File: src/rtl/tx_seq_pkg.sv
// tx_seq_pkg: state encoding, dac_ctrl bit map and helpers shared by the burst sequencer.
package tx_seq_pkg;

    typedef enum logic [2:0] {
        S_IDLE     = 3'd0,
        S_WAKE     = 3'd1,
        S_SETTLE   = 3'd2,
        S_STREAM   = 3'd3,
        S_TAIL     = 3'd4,
        S_SHUTDOWN = 3'd5
    } state_t;

    localparam int DAC_WAKE = 0;
    localparam int PA_EN    = 1;
    localparam int RUN      = 2;
    localparam int TEST     = 3;

    // DAC stays awake through SHUTDOWN so the PA always drops first.
    function automatic logic [3:0] ctrl_of(input state_t s);
        logic [3:0] c;
        c = 4'b0000;
        c[DAC_WAKE] = s != S_IDLE;
        c[PA_EN]    = s == S_SETTLE || s == S_STREAM || s == S_TAIL;
        c[RUN]      = s == S_STREAM;
        c[TEST]     = 1'b0;
        return c;
    endfunction

    // Wait counter width: enough bits to count 0 .. max(a,b,c)-1, never less than one.
    function automatic int wait_width(input int a, input int b, input int c);
        int m;
        m = a > b ? a : b;
        m = m > c ? m : c;
        return m > 1 ? $clog2(m) : 1;
    endfunction

endpackage

File: src/rtl/tx_seq_gate.sv
// tx_seq_gate: combinational AXIS gate with the burst beat counter and terminal-count compare.
module tx_seq_gate #(
    parameter int CNT_W = 16
) (
    input  logic             clk,
    input  logic             rst,
    input  logic             open,
    input  logic             clear,
    input  logic [CNT_W-1:0] len,
    input  logic [31:0]      s_tdata,
    input  logic             s_tvalid,
    input  logic             s_tlast,
    input  logic             m_tready,
    output logic [31:0]      m_tdata,
    output logic             m_tvalid,
    output logic             s_tready,
    output logic             term,
    output logic             last
);

    logic [CNT_W-1:0] cnt;
    logic             beat;

    assign m_tdata  = s_tdata;
    assign m_tvalid = open & s_tvalid;
    assign s_tready = open & m_tready;
    assign beat     = m_tvalid & m_tready;
    assign term     = beat && CNT_W'(cnt + 1'b1) == len;
    assign last     = beat & s_tlast;

    // Beat counter: cleared by an accepted start, advanced by each transferred sample.
    always_ff @(posedge clk or posedge rst) begin
        if (rst)
            cnt <= '0;
        else if (clear)
            cnt <= '0;
        else if (beat)
            cnt <= cnt + 1'b1;
    end

endmodule

File: src/rtl/tx_burst_sequencer.sv
// tx_burst_sequencer: wakes the DAC, enables the PA, gates burst_len samples, then shuts down PA-first.
// Optional: define TX_SEQ_UNDERRUN_CNT_EN to add the saturating underrun_cnt output.
module tx_burst_sequencer
    import tx_seq_pkg::*;
#(
    parameter int WAKE_CYCLES = 100,
    parameter int PA_SETTLE   = 50,
    parameter int TAIL_CYCLES = 16,
    parameter int CNT_W       = 16
) (
    input  logic             s00_axis_aclk,
    input  logic             reset,
    input  logic             start,
    input  logic             abort,
    input  logic [CNT_W-1:0] burst_len,
    input  logic [31:0]      s_tdata,
    input  logic             s_tvalid,
    output logic             s_tready,
    input  logic             s_tlast,
    output logic [31:0]      m_tdata,
    output logic             m_tvalid,
    input  logic             m_tready,
    output logic [3:0]       dac_ctrl,
    output logic             busy,
    output logic             done,
    output logic             short_burst,
    output logic [2:0]       state
`ifdef TX_SEQ_UNDERRUN_CNT_EN
    ,
    output logic [15:0]      underrun_cnt
`endif
);

    localparam int WW = wait_width(WAKE_CYCLES, PA_SETTLE, TAIL_CYCLES);

    state_t           st, nxt;
    logic [WW-1:0]    wait_cnt;
    logic [CNT_W-1:0] len_q;
    logic             go, active, term, last, early;

    assign go     = st == S_IDLE && start && burst_len != '0;
    assign active = st inside {S_WAKE, S_SETTLE, S_STREAM, S_TAIL};
    assign early  = !term && ((abort && active) || last);
    assign state  = st;

    tx_seq_gate #(.CNT_W(CNT_W)) u_gate (
        .clk      (s00_axis_aclk),
        .rst      (reset),
        .open     (st == S_STREAM),
        .clear    (go),
        .len      (len_q),
        .s_tdata  (s_tdata),
        .s_tvalid (s_tvalid),
        .s_tlast  (s_tlast),
        .m_tready (m_tready),
        .m_tdata  (m_tdata),
        .m_tvalid (m_tvalid),
        .s_tready (s_tready),
        .term     (term),
        .last     (last)
    );

    // Next-state decode; abort overrides every exit but never blocks a beat already on the bus.
    always_comb begin
        nxt = st;
        case (st)
            S_IDLE:     nxt = go ? S_WAKE : S_IDLE;
            S_WAKE:     nxt = abort ? S_SHUTDOWN : wait_cnt == WW'(WAKE_CYCLES - 1) ? S_SETTLE : S_WAKE;
            S_SETTLE:   nxt = abort ? S_SHUTDOWN : wait_cnt == WW'(PA_SETTLE - 1) ? S_STREAM : S_SETTLE;
            S_STREAM:   nxt = abort ? S_SHUTDOWN : (term || last) ? S_TAIL : S_STREAM;
            S_TAIL:     nxt = abort ? S_SHUTDOWN : wait_cnt == WW'(TAIL_CYCLES - 1) ? S_SHUTDOWN : S_TAIL;
            S_SHUTDOWN: nxt = S_IDLE;
            default:    nxt = S_SHUTDOWN;
        endcase
    end

    // State register with outputs registered from the state being entered.
    always_ff @(posedge s00_axis_aclk or posedge reset) begin
        if (reset) begin
            st          <= S_IDLE;
            wait_cnt    <= '0;
            len_q       <= '0;
            dac_ctrl    <= 4'b0000;
            busy        <= 1'b0;
            done        <= 1'b0;
            short_burst <= 1'b0;
        end else begin
            st          <= nxt;
            wait_cnt    <= nxt != st ? '0 : wait_cnt + 1'b1;
            len_q       <= go ? burst_len : len_q;
            dac_ctrl    <= ctrl_of(nxt);
            busy        <= nxt != S_IDLE;
            done        <= st == S_SHUTDOWN;
            short_burst <= go ? 1'b0 : short_burst | early;
        end
    end

`ifdef TX_SEQ_UNDERRUN_CNT_EN
    logic seen;

    // Underrun: DAC ready but source idle, counted only once the burst has moved its first sample.
    always_ff @(posedge s00_axis_aclk or posedge reset) begin
        if (reset) begin
            seen         <= 1'b0;
            underrun_cnt <= '0;
        end else begin
            seen         <= go ? 1'b0 : seen | (m_tvalid & m_tready);
            underrun_cnt <= go ? '0 :
                            (st == S_STREAM && seen && m_tready && !s_tvalid && underrun_cnt != 16'hFFFF) ?
                            underrun_cnt + 1'b1 : underrun_cnt;
        end
    end
`endif

endmodule

File: config.mk
export PLATFORM = ihp-sg13g2
export DESIGN_NAME = tx_burst_sequencer
export DESIGN_NICKNAME = d
export VERILOG_FILES = /design/src/rtl/tx_seq_pkg.sv /design/src/rtl/tx_seq_gate.sv /design/src/rtl/tx_burst_sequencer.sv
export SDC_FILE = /design/constraint.sdc
export NUM_CORES = 1
export LEC_CHECK = 0
export ABC_AREA = 1
export ABC_CLOCK_PERIOD_IN_PS = 2300
export BUFFER_PORTS_ARGS = -buffer_cell sg13g2_buf_2
export CAP_MARGIN = 0
export CORE_ASPECT_RATIO = 0.8
export CORE_MARGIN = 24
export CORE_UTILIZATION = 52
export CTS_CLUSTER_DIAMETER = 100
export CTS_CLUSTER_SIZE = 4
export DETAILED_ROUTE_END_ITERATION = 6
export PLACE_DENSITY = 0.9
export SETUP_SLACK_MARGIN = 0.2
export SLEW_MARGIN = 40
export SYNTH_ARGS = -nofsm -noshare
export SYNTH_HDL_FRONTEND = slang
export SYNTH_SLANG_ARGS = --single-unit
export TNS_END_PERCENT = 1
File: constraint.sdc
create_clock -name s00_axis_aclk -period 2.3 [get_ports s00_axis_aclk]
set_input_delay 0.115 -clock s00_axis_aclk [delete_from_list [all_inputs] [get_ports s00_axis_aclk]]
set_output_delay 0.115 -clock s00_axis_aclk [all_outputs]
set_load 0.05 [all_outputs]
==> reports/metrics.cfg, run 1 <==
[run_status]
status=completed

[placement]
dp_hpwl_um=6738
portBuffers=33
post_dp_cell_area_um2=4950
gp_congestion=0.5255

[pwr]
leakagePower_nw=254.6
power_w=0.002452
powerDensity_nw_per_um2=458.2
vdd_drop_max_mv=6.192

[timing]
holdWs_ns=0.07287
relSlewSlack=0.8568
drv_fanout=0
hold_violations=0
clock_skew_ns=0.004779
slew_viol_final=0
tightest_slew_ns=0.3591
final.setup.tns_ns=0
fmax_mhz=467.6
fin_crit_ns=2.139
setup_viol=0
rsz0062_at_grt=yes
min_period_over_period=0.9298

[die]
ioPinCount=99
start_util=0.5379
num_rows=22
fp.dieW_um=155.5
die_area_um2=20840
nWellTaps=0
die_h_um=134.0
core_area_um2=8941

[clock_network]
clock_path_buffers=2
cts_hold_buf=0
numCtsBuffers=9
cts.sinks=47
clk_latency_ns=0.23
clk_pin_slew_ns=0.05
cts_root_buffer=buf_4
cts_tree=built
cts_max_level=3

[synthesis]
syn_avg_cell_area_um2=14.71
synth_top_area_share=0.4787
yosysWarnings=1
ys_ff_latch=47
syn_area_um2=4810
synth_most_common_cell=dfrbpq_1
synth_top_cell_by_area=dfrbpq_1
synthTopCellsByArea=dfrbpq_1, nand2_1, xnor2_1, buf_1, nor2_1
synth_fp_nets=382
ys_seq_area_frac=0.4787
syn_inst=327
synth_cell_types=23
synth.top_cells.by_count=dfrbpq_1, nand2_1, buf_1, inv_1, nor2_1
synthFlopType=dfrbpq_1

[layout]
multi_input_area_um2=2054
regArea_um2=2310
syn2layout_area_growth_pct=11.28
final_nets=433
drive_above_1_share=0.1910
postLayoutCellArea_um2=5352
fillers=455
n_antenna_cell=0

[critical_path]
endpoint=wait_cnt[4]$_DFF_PP0_
reg2regPathDepth=18
r2r_slack_ns=0.16
setup.worst_path.start_class=register
crit_start=u_gate.cnt[1]$_DFFE_PP0P_
r2r-end=wait_cnt[4]$_DFF_PP0_
critical_path.max_fanout=7
cp-end-kind=register
arrival_ns=2.23
worstReg2RegStart=u_gate.cnt[1]$_DFFE_PP0P_
crit_type=reg2reg
required_ns=2.39

[grt]
grt_pass1_vias=2205
grt_overflow=0
grtUsageTotal=0.05887
grt_max_degree=9
grt_pass1_wl_um=13590
grt_antenna_before_repair=0

[hold_path]
min_path_type=in2reg

[run]
maxCapViolCount=0

[routing]
wl_per_cell_um=24.42
drt-initial-drc-count=191
drcViolationCount=0
dr.pass1.iters=4
drtAntennaViolNets=0
routed_wl_um=9205
via_per_inst=6.005
vias=2264

==> worst max-delay path, stage by stage (launching register included) <==
cell and delay, ns:
dfrbpq_2 0.20, nand2_2 0.07, nor3_2 0.10, nand4_1 0.15, nor3_2 0.12, nand3_1 0.13, buf_1 0.12, nor3_2 0.10
nand3_1 0.12, buf_4 0.11, nand2_2 0.04, nand2_2 0.06, nand2_2 0.04, nand2_2 0.04, nand3_1 0.07, nand3_1 0.17
nand3_1 0.10, nand2_2 0.13, nor3_2 0.13
==> cell type report <==
cell class / count / area share
sequential: 47 / 0.4315
multi-input combinational: 204 / 0.3837
timing repair buffer: 78 / 0.1190
inverter: 37 / 0.03898
clock buffer: 9 / 0.02441
tie: 1 / 0.001356
clock inverter: 1 / 0.001017
==> cell usage in the layout (no fill, tap or decap), types with 6 or more instances in the layout <==
cell type / instances
nand2_1: 43
dfrbpq_1: 43
buf_1: 42
buf_2: 35
inv_1: 34
nor2_1: 26
xnor2_1: 22
o21ai_1: 17
nand3_1: 16
a21oi_1: 15
nor3_1: 13
nand2_2: 10
buf_4: 10
mux2_1: 9
nor4_1: 6
nor3_2: 6
==> worst min-delay path by stage <==
stage                  startpoint  slack [ns]                     to  depth (start not counted)
floorplan           burst_len[11]        0.23  len_q[11]$_DFFE_PP0P_                          2
global placement      s_tdata[31]        0.23            m_tdata[31]                          0
detailed placement    s_tdata[31]        0.23            m_tdata[31]                          0
CTS                  burst_len[8]        0.06   len_q[8]$_DFFE_PP0P_                          3
global route        burst_len[10]        0.06  len_q[10]$_DFFE_PP0P_                          2
finish              burst_len[11]        0.07  len_q[11]$_DFFE_PP0P_                          3
==> sequential cells by signal, summed over array words and instances, names as in the netlist <==
name and count:
dac_ctrl 3, done 1, len_q 16, short_burst 1
state 3, u_gate.cnt 16, wait_cnt 7
==> layer usage <==
metal / track usage / up-vias / part of all wire / wire length (um)
Metal5: 0 / - / 0 / 0
Metal4: 0.002442 / 0 / 0.053 / 488
Metal3: 0.09646 / 89 / 0.44 / 4019
Metal2: 0.1421 / 1007 / 0.51 / 4697
Metal1: - / 1168 / - / -
==> metrics by stage <==
| step | utilization | worst slack, ns | std cells |
|---|---|---|---|
| 4_1_cts | 0.5781 | 0.2272 | 358 |
| 3_5_place_dp | 0.5536 | 0.1006 | 338 |
| 3_3_place_gp | 0.5536 | 0.2353 | 338 |
| 5_1_grt | 0.5986 | 0.009681 | 377 |
| 2_1_floorplan | - | 0.3132 | 327 |
| 6_report | 0.5986 | 0.1614 | 377 |
==> logic make-up (layout without fill, tap and decap cells) <==
| family | count (synthesis) | count (layout) | synth area share |
|---|---|---|---|
| xor gates and xnor gates | 27 | 27 | 0.08148 |
| DFF | 47 | 47 | 0.4787 |
| and+or+nand+nor | 133 | 133 | 0.2365 |
| muxes | 9 | 9 | 0.03395 |
| other | 1 | 1 | 0.001509 |
| buffers and inverters | 75 | 125 | 0.09996 |
| AOI/OAI and AO/OA | 35 | 35 | 0.06790 |
==> report_power, final <==
group	total, W	internal [W]	switching, W
clock	0.000319	0.000145	0.000174
sequential	0.00148	0.00139	0.0000841
combinational	0.000654	0.000252	0.000402
==> repair_timing <==
action | 4_1_cts | 5_1_grt
endpoints found under the setup margin | 9 | 14
gates resized for setup | 3 | 12
setup buffers | 10 | 19
pin swaps | 7 | 19
Note: power is estimated with default switching activity, not from simulation.
==> inputs of run 2 (changes only) <==
--- a/config.mk
+++ b/config.mk
@@ -6,7 +6,7 @@
 export NUM_CORES = 1
 export LEC_CHECK = 0
 export ABC_AREA = 1
-export ABC_CLOCK_PERIOD_IN_PS = 2300
+export ABC_CLOCK_PERIOD_IN_PS = 2100
 export BUFFER_PORTS_ARGS = -buffer_cell sg13g2_buf_2
 export CAP_MARGIN = 0
 export CORE_ASPECT_RATIO = 0.8
==> constraint.sdc (replaced) <==
create_clock -name s00_axis_aclk -period 2.1 [get_ports s00_axis_aclk]
set_input_delay 0.105 -clock s00_axis_aclk [delete_from_list [all_inputs] [get_ports s00_axis_aclk]]
set_output_delay 0.105 -clock s00_axis_aclk [all_outputs]
set_load 0.05 [all_outputs]
==> run 2 against run 1 <==
The flow now finishes with violations (setup timing). Global-route usage about the same. Wire length increased by 7.3%. Register-to-register slack worse by 0.25 ns. Clock-buffer cell count unchanged. Critical path depth is 2 higher. Clock power grew 10%. Power rose by 14%. Sequential cell count unchanged. Critical endpoint is now wait_cnt[6]$_DFF_PP0_.
==> reports/metrics.cfg, run 2 (synthesized netlist as in run 1, its figures left out) <==
[run_status]
status=finished with violations
violations=setup timing

[critical_path]
setup.worst_path.start_class=register
cp-end-kind=register
cp_common_cell=nand2_2
max_stage_delay_ns=0.20
path_delay_family=simple AND/OR/NAND/NOR gates
slowest_stage=dfrbpq_1
arrival_ns=2.30
required_ns=2.21
crit_buf_inv=3
critical_path.max_fanout=7
crit_type=reg2reg
path_cells=nand2_2, nor3_2, nand4_1, buf_1, nor3_2, nand3_1, nor3_2, nand3_1, nand2_2, nand3_1, nand2_2, nand3_1, buf_2, nand2_2, nand2_2, nand2_2, nand2_2, nand2_2, buf_8, nor3_2

[routing]
wl_per_cell_um=25.72
drcViolationCount=0
wl_metal4_um=962
dr.pass1.iters=5
wl_metal3_um=4063
via_per_inst=6.253
drt-initial-drc-count=170
drtAntennaViolNets=0
vias=2401
wl_metal2_um=4831
routed_wl_um=9877

[grt]
grtUsageTotal=0.05853
grt.busiest_layer=Metal2
grt_overflow=0
grt_max_degree=9
grt_antenna_before_repair=0
gr-usage-metal3=0.09527
grtUsagemetal2=0.1441
grt_pass1_vias=2251
grt_util_metal4=0.0004440
grt_pass1_wl_um=13800

[die]
num_rows=22
die_h_um=134.0
fp.dieW_um=155.5
nWellTaps=0
start_util=0.5379
ioPinCount=99
die_area_um2=20840
core_area_um2=8941

[layout]
most-common-layout-cells=buf_2, dfrbpq_1, buf_1
fillers=462
final_nets=440
drive_above_1_share=0.2396
n_antenna_cell=0
reg_top3=len_q (16), u_gate.cnt (16), wait_cnt (7)
syn2layout_area_growth_pct=14.56
final_common_cell=buf_2

[timing]
relSlewSlack=0.8795
rsz0062_at_grt=yes
min_period_over_period=1.043
drv_fanout=0
clock_skew_ns=0.007145
fmax_mhz=456.8
tightest_slew_ns=0.3022
setup_viol=10
slew_viol_final=0
setup_ws_ns=-0.08933
final.setup.tns_ns=-0.7909
hold_violations=0
fin_crit_ns=2.189

[placement]
dp_slack_ns=-0.008481
dp_hpwl_um=6707
gp_congestion=0.5195
portBuffers=33

[run]
maxCapViolCount=0

[clock_network]
cts_root_buffer=buf_4
numCtsBuffers=9
clk_latency_ns=0.23
cts_tree=built
clk_pin_slew_ns=0.05
cts.sinks=47
cts_max_level=3
clock_path_buffers=2

[pwr]
leakagePower_nw=244.3
vdd_drop_max_mv=7.851
power_w=0.002798
powerDensity_nw_per_um2=507.8

[hold_path]
min_path_type=in2reg

run 2: cell types whose count changed in the layout (fill, tap and decap cells not counted), moves of 3 or more:
cell     delta
nand2_2     +6
nand2_1     -6
nor3_2      +7
buf_1       -3
nor3_1      -7
buf_2       +9
run 2: through the flow:
step             util  area [um2]  cells  hold WS (ns)
6_report       0.6163        5510    384       0.06170
5_1_grt        0.6163        5510    384       0.04201
4_1_cts        0.5911        5285    372       0.05143
3_5_place_dp   0.5578        4988    343        0.2102
3_3_place_gp   0.5578        4988    343        0.2102
2_1_floorplan       -        4810    327        0.2191
run 2: timing repair:
| item | in CTS | in global routing |
|---|---|---|
| hold endpoints to repair | 0 | 0 |
| pin swaps | 5 | 8 |
| cloned | 0 | 0 |
| gates resized for setup | 7 | 25 |
| setup buffers | 19 | 12 |
| setup endpoints to repair | 13 | 15 |
| hold buffers | 0 | 0 |
run 2: per-layer routing:
metal / up-vias / share of wire
Metal1: 1179 / -
Metal2: 1076 / 0.49
Metal3: 143 / 0.41
Metal4: 3 / 0.097
Metal5: - / 0.0020
run 2: tightest hold or removal path, delay by kind of cell:
| kind | cells | cell delay (ns) |
|---|---|---|
| compound gates | 1 | 0.03 |
| buf+inv | 1 | 0.06 |
| simple gates | 1 | 0.06 |
run 2: area by class of cell:
cell class / count / area, um2 / share of cell area
timing repair buffer: 85 / 729.4 / 0.1324
multi-input combinational: 204 / 2123 / 0.3852
clock inverter: 1 / 5.443 / 0.0009878
sequential: 47 / 2310 / 0.4192
tie: 1 / 7.258 / 0.001317
clock buffer: 9 / 130.6 / 0.02371
inverter: 37 / 205.0 / 0.03721
run 2: path summary, 6_finish.rpt:
check / from / to / slack [ns] / cells after the start
hold / removal: burst_len[5] / len_q[5]$_DFFE_PP0P_ / 0.06 / 3
min in group asynchronous: reset / len_q[6]$_DFFE_PP0P_ / 0.16 / 2
hold reg to reg: short_burst$_DFF_PP0_ / short_burst$_DFF_PP0_ / 0.31 / 2
setup reg to reg: u_gate.cnt[0]$_DFFE_PP0P_ / wait_cnt[6]$_DFF_PP0_ / -0.09 / 20
max in group asynchronous: reset / len_q[15]$_DFFE_PP0P_ / 1.39 / 4
setup / recovery: u_gate.cnt[0]$_DFFE_PP0P_ / wait_cnt[6]$_DFF_PP0_ / -0.09 / 20
run 2: power breakdown:
group | total [W] | switching [W] | internal (W)
clock network | 0.000351 | 0.000191 | 0.000159
logic | 0.000820 | 0.000470 | 0.000350
registers | 0.00163 | 0.000100 | 0.00153
==> inputs of run 3 (changes only) <==
--- a/config.mk
+++ b/config.mk
@@ -10,12 +10,12 @@
 export BUFFER_PORTS_ARGS = -buffer_cell sg13g2_buf_2
 export CAP_MARGIN = 0
 export CORE_ASPECT_RATIO = 0.8
-export CORE_MARGIN = 24
-export CORE_UTILIZATION = 52
+export CORE_MARGIN = 25
+export CORE_UTILIZATION = 40
 export CTS_CLUSTER_DIAMETER = 100
 export CTS_CLUSTER_SIZE = 4
 export DETAILED_ROUTE_END_ITERATION = 6
-export PLACE_DENSITY = 0.9
+export PLACE_DENSITY = 0.74
 export SETUP_SLACK_MARGIN = 0.2
 export SLEW_MARGIN = 40
 export SYNTH_ARGS = -nofsm -noshare
==> run 3 against run 2 <==
The run now ends clean. Clock power hardly changed. Sequential power about the same. Worst setup slack improved by 0.13 ns. Die area rose by 23%. Non-clock buffer count decreased by 19. Critical path depth shrank 4. Sequential cell count is the same. Combinational power decreased by 10%. Wire length fell by 11%. Utilization is 16 points lower. Critical path type unchanged.
==> reports/metrics.cfg, run 3 (synthesized netlist as in run 1, its figures left out) <==
[run_status]
status=completed

[grt]
grt_max_degree=9
grt_pass1_wl_um=13660
grt_antenna_before_repair=0
grt_pass1_vias=2215
grtUsageTotal=0.04742
grt_overflow=0

[hold_path]
min_path_type=in2reg

[clock_network]
clock_path_buffers=2
cts_tree=built
numCtsBuffers=9
cts_hold_buf=0
clk_pin_slew_ns=0.05
cts_root_buffer=buf_4
cts.sinks=47
cts_max_level=3
clk_latency_ns=0.24

[layout]
drive_above_1_share=0.2000
n_antenna_cell=0
postLayoutCellArea_um2=5278
stdcell_count=365
syn2layout_area_growth_pct=9.732
final_common_cell=dfrbpq_1
most-common-layout-cells=dfrbpq_1, nand2_1, buf_2
reg_top3=len_q (16), u_gate.cnt (16), wait_cnt (7)
fillers=683
final_nets=421
finish.utilization=0.4581

[routing]
vias=2135
routed_wl_um=8828
drcViolationCount=0
wl_per_cell_um=24.19
via_per_inst=5.849
drtAntennaViolNets=0
wl_metal3_um=3536
drt-initial-drc-count=114
wl_metal4_um=225
dr.pass1.iters=4
wl_metal2_um=5066

[die]
fp.dieW_um=172.6
ioPinCount=99
num_rows=25
core_area_um2=11520
start_util=0.4175
die_area_um2=25560
die_h_um=148.1
nWellTaps=0

[timing]
holdWs_ns=0.05689
hold_violations=0
relSlewSlack=0.8766
rsz0062_at_grt=yes
drv_fanout=0
tightest_slew_ns=0.3095
setup_ws_ns=0.04319
clock_skew_ns=0.008572
setup_viol=0
min_period_over_period=0.9794
slew_viol_final=0
fmax_mhz=486.2
fin_crit_ns=2.057

[critical_path]
arrival_ns=2.15
max_stage_delay_ns=0.20
critical_path.max_fanout=7
slowest_stage=dfrbpq_2
path_cells=nand2_2, nor3_2, nand4_1, nor3_2, nand3_1, nor3_2, nand3_1, nand2_2, nand2_2, nand2_2, nand2_2, nand3_1, nand3_1, nand3_1, nand2_2, nor3_2
cp_common_cell=nand2_2
crit_type=reg2reg
setup.worst_path.start_class=register
path_delay_family=simple AND/OR/NAND/NOR gates
crit_buf_inv=0
required_ns=2.20
cp-end-kind=register

[pwr]
leakagePower_nw=414.7
vdd_drop_max_mv=8.328
powerDensity_nw_per_um2=510.7

[run]
maxCapViolCount=0

[placement]
post_dp_cell_area_um2=4993
dp_hpwl_um=7029
portBuffers=33
dp.cells=344
dp_slack_ns=0.02956
gp_congestion=0.4963

==> run 3: changes by cell type in the layout (fill, tap and decap cells not counted), sizes merged <==
cell and change:
buf -19
==> run 3: worst paths after layout <==
path | cells past startpoint | slack (ns) | to | start
setup / recovery | 16 | 0.04 | wait_cnt[3]$_DFF_PP0_ | u_gate.cnt[1]$_DFFE_PP0P_
hold / removal | 3 | 0.06 | len_q[12]$_DFFE_PP0P_ | burst_len[12]
setup reg to reg | 16 | 0.04 | wait_cnt[3]$_DFF_PP0_ | u_gate.cnt[1]$_DFFE_PP0P_
hold reg to reg | 2 | 0.30 | short_burst$_DFF_PP0_ | short_burst$_DFF_PP0_
max in group asynchronous | 4 | 1.35 | len_q[15]$_DFFE_PP0P_ | reset
min in group asynchronous | 2 | 0.21 | u_gate.cnt[1]$_DFFE_PP0P_ | reset
==> run 3: stage by stage <==
| step | power (W) | TNS, ns |
|---|---|---|
| detailed placement | 0.002334 | 0 |
| global placement | 0.002311 | 0 |
| global route | 0.002821 | -0.9446 |
| CTS | 0.002678 | 0 |
| floorplan | 0.002195 | 0 |
| finish | 0.002696 | 0 |
==> run 3: final cells by class <==
class | instances | area [um2] | share of cell area
inverter | 37 | 205.0 | 0.03884
sequential | 47 | 2308 | 0.4373
timing repair buffer | 66 | 546.1 | 0.1035
clock inverter | 1 | 5.443 | 0.001031
tie | 1 | 7.258 | 0.001375
clock buffer | 9 | 130.6 | 0.02475
multi-input combinational | 204 | 2076 | 0.3933
==> run 3: tightest hold or removal path: cells and delay by family <==
family / cells / cell delay (ns)
AOI/OAI and AO/OA: 1 / 0.03
and+or+nand+nor: 1 / 0.06
buffers and inverters: 1 / 0.06
==> run 3: power by group <==
group          total [W]  switching, W  internal (W)
clock network   0.000349      0.000190      0.000159
registers        0.00161     0.0000864       0.00153
logic           0.000734      0.000449      0.000286
total            0.00270      0.000725       0.00197
==> run 3: what timing repair did <==
action / in CTS / in global routing
pin swaps: 5 / 14
setup endpoints to repair: 11 / 14
gates resized for setup: 3 / 14
setup buffers: 7 / 4
==> run 3: layer usage <==
layer / up-vias / part of all wire / track usage
Metal1: 1140 / - / -
Metal2: 941 / 0.57 / 0.1208
Metal3: 54 / 0.40 / 0.07315
Metal4: 0 / 0.025 / 0.0008789
Metal5: - / 0 / 0
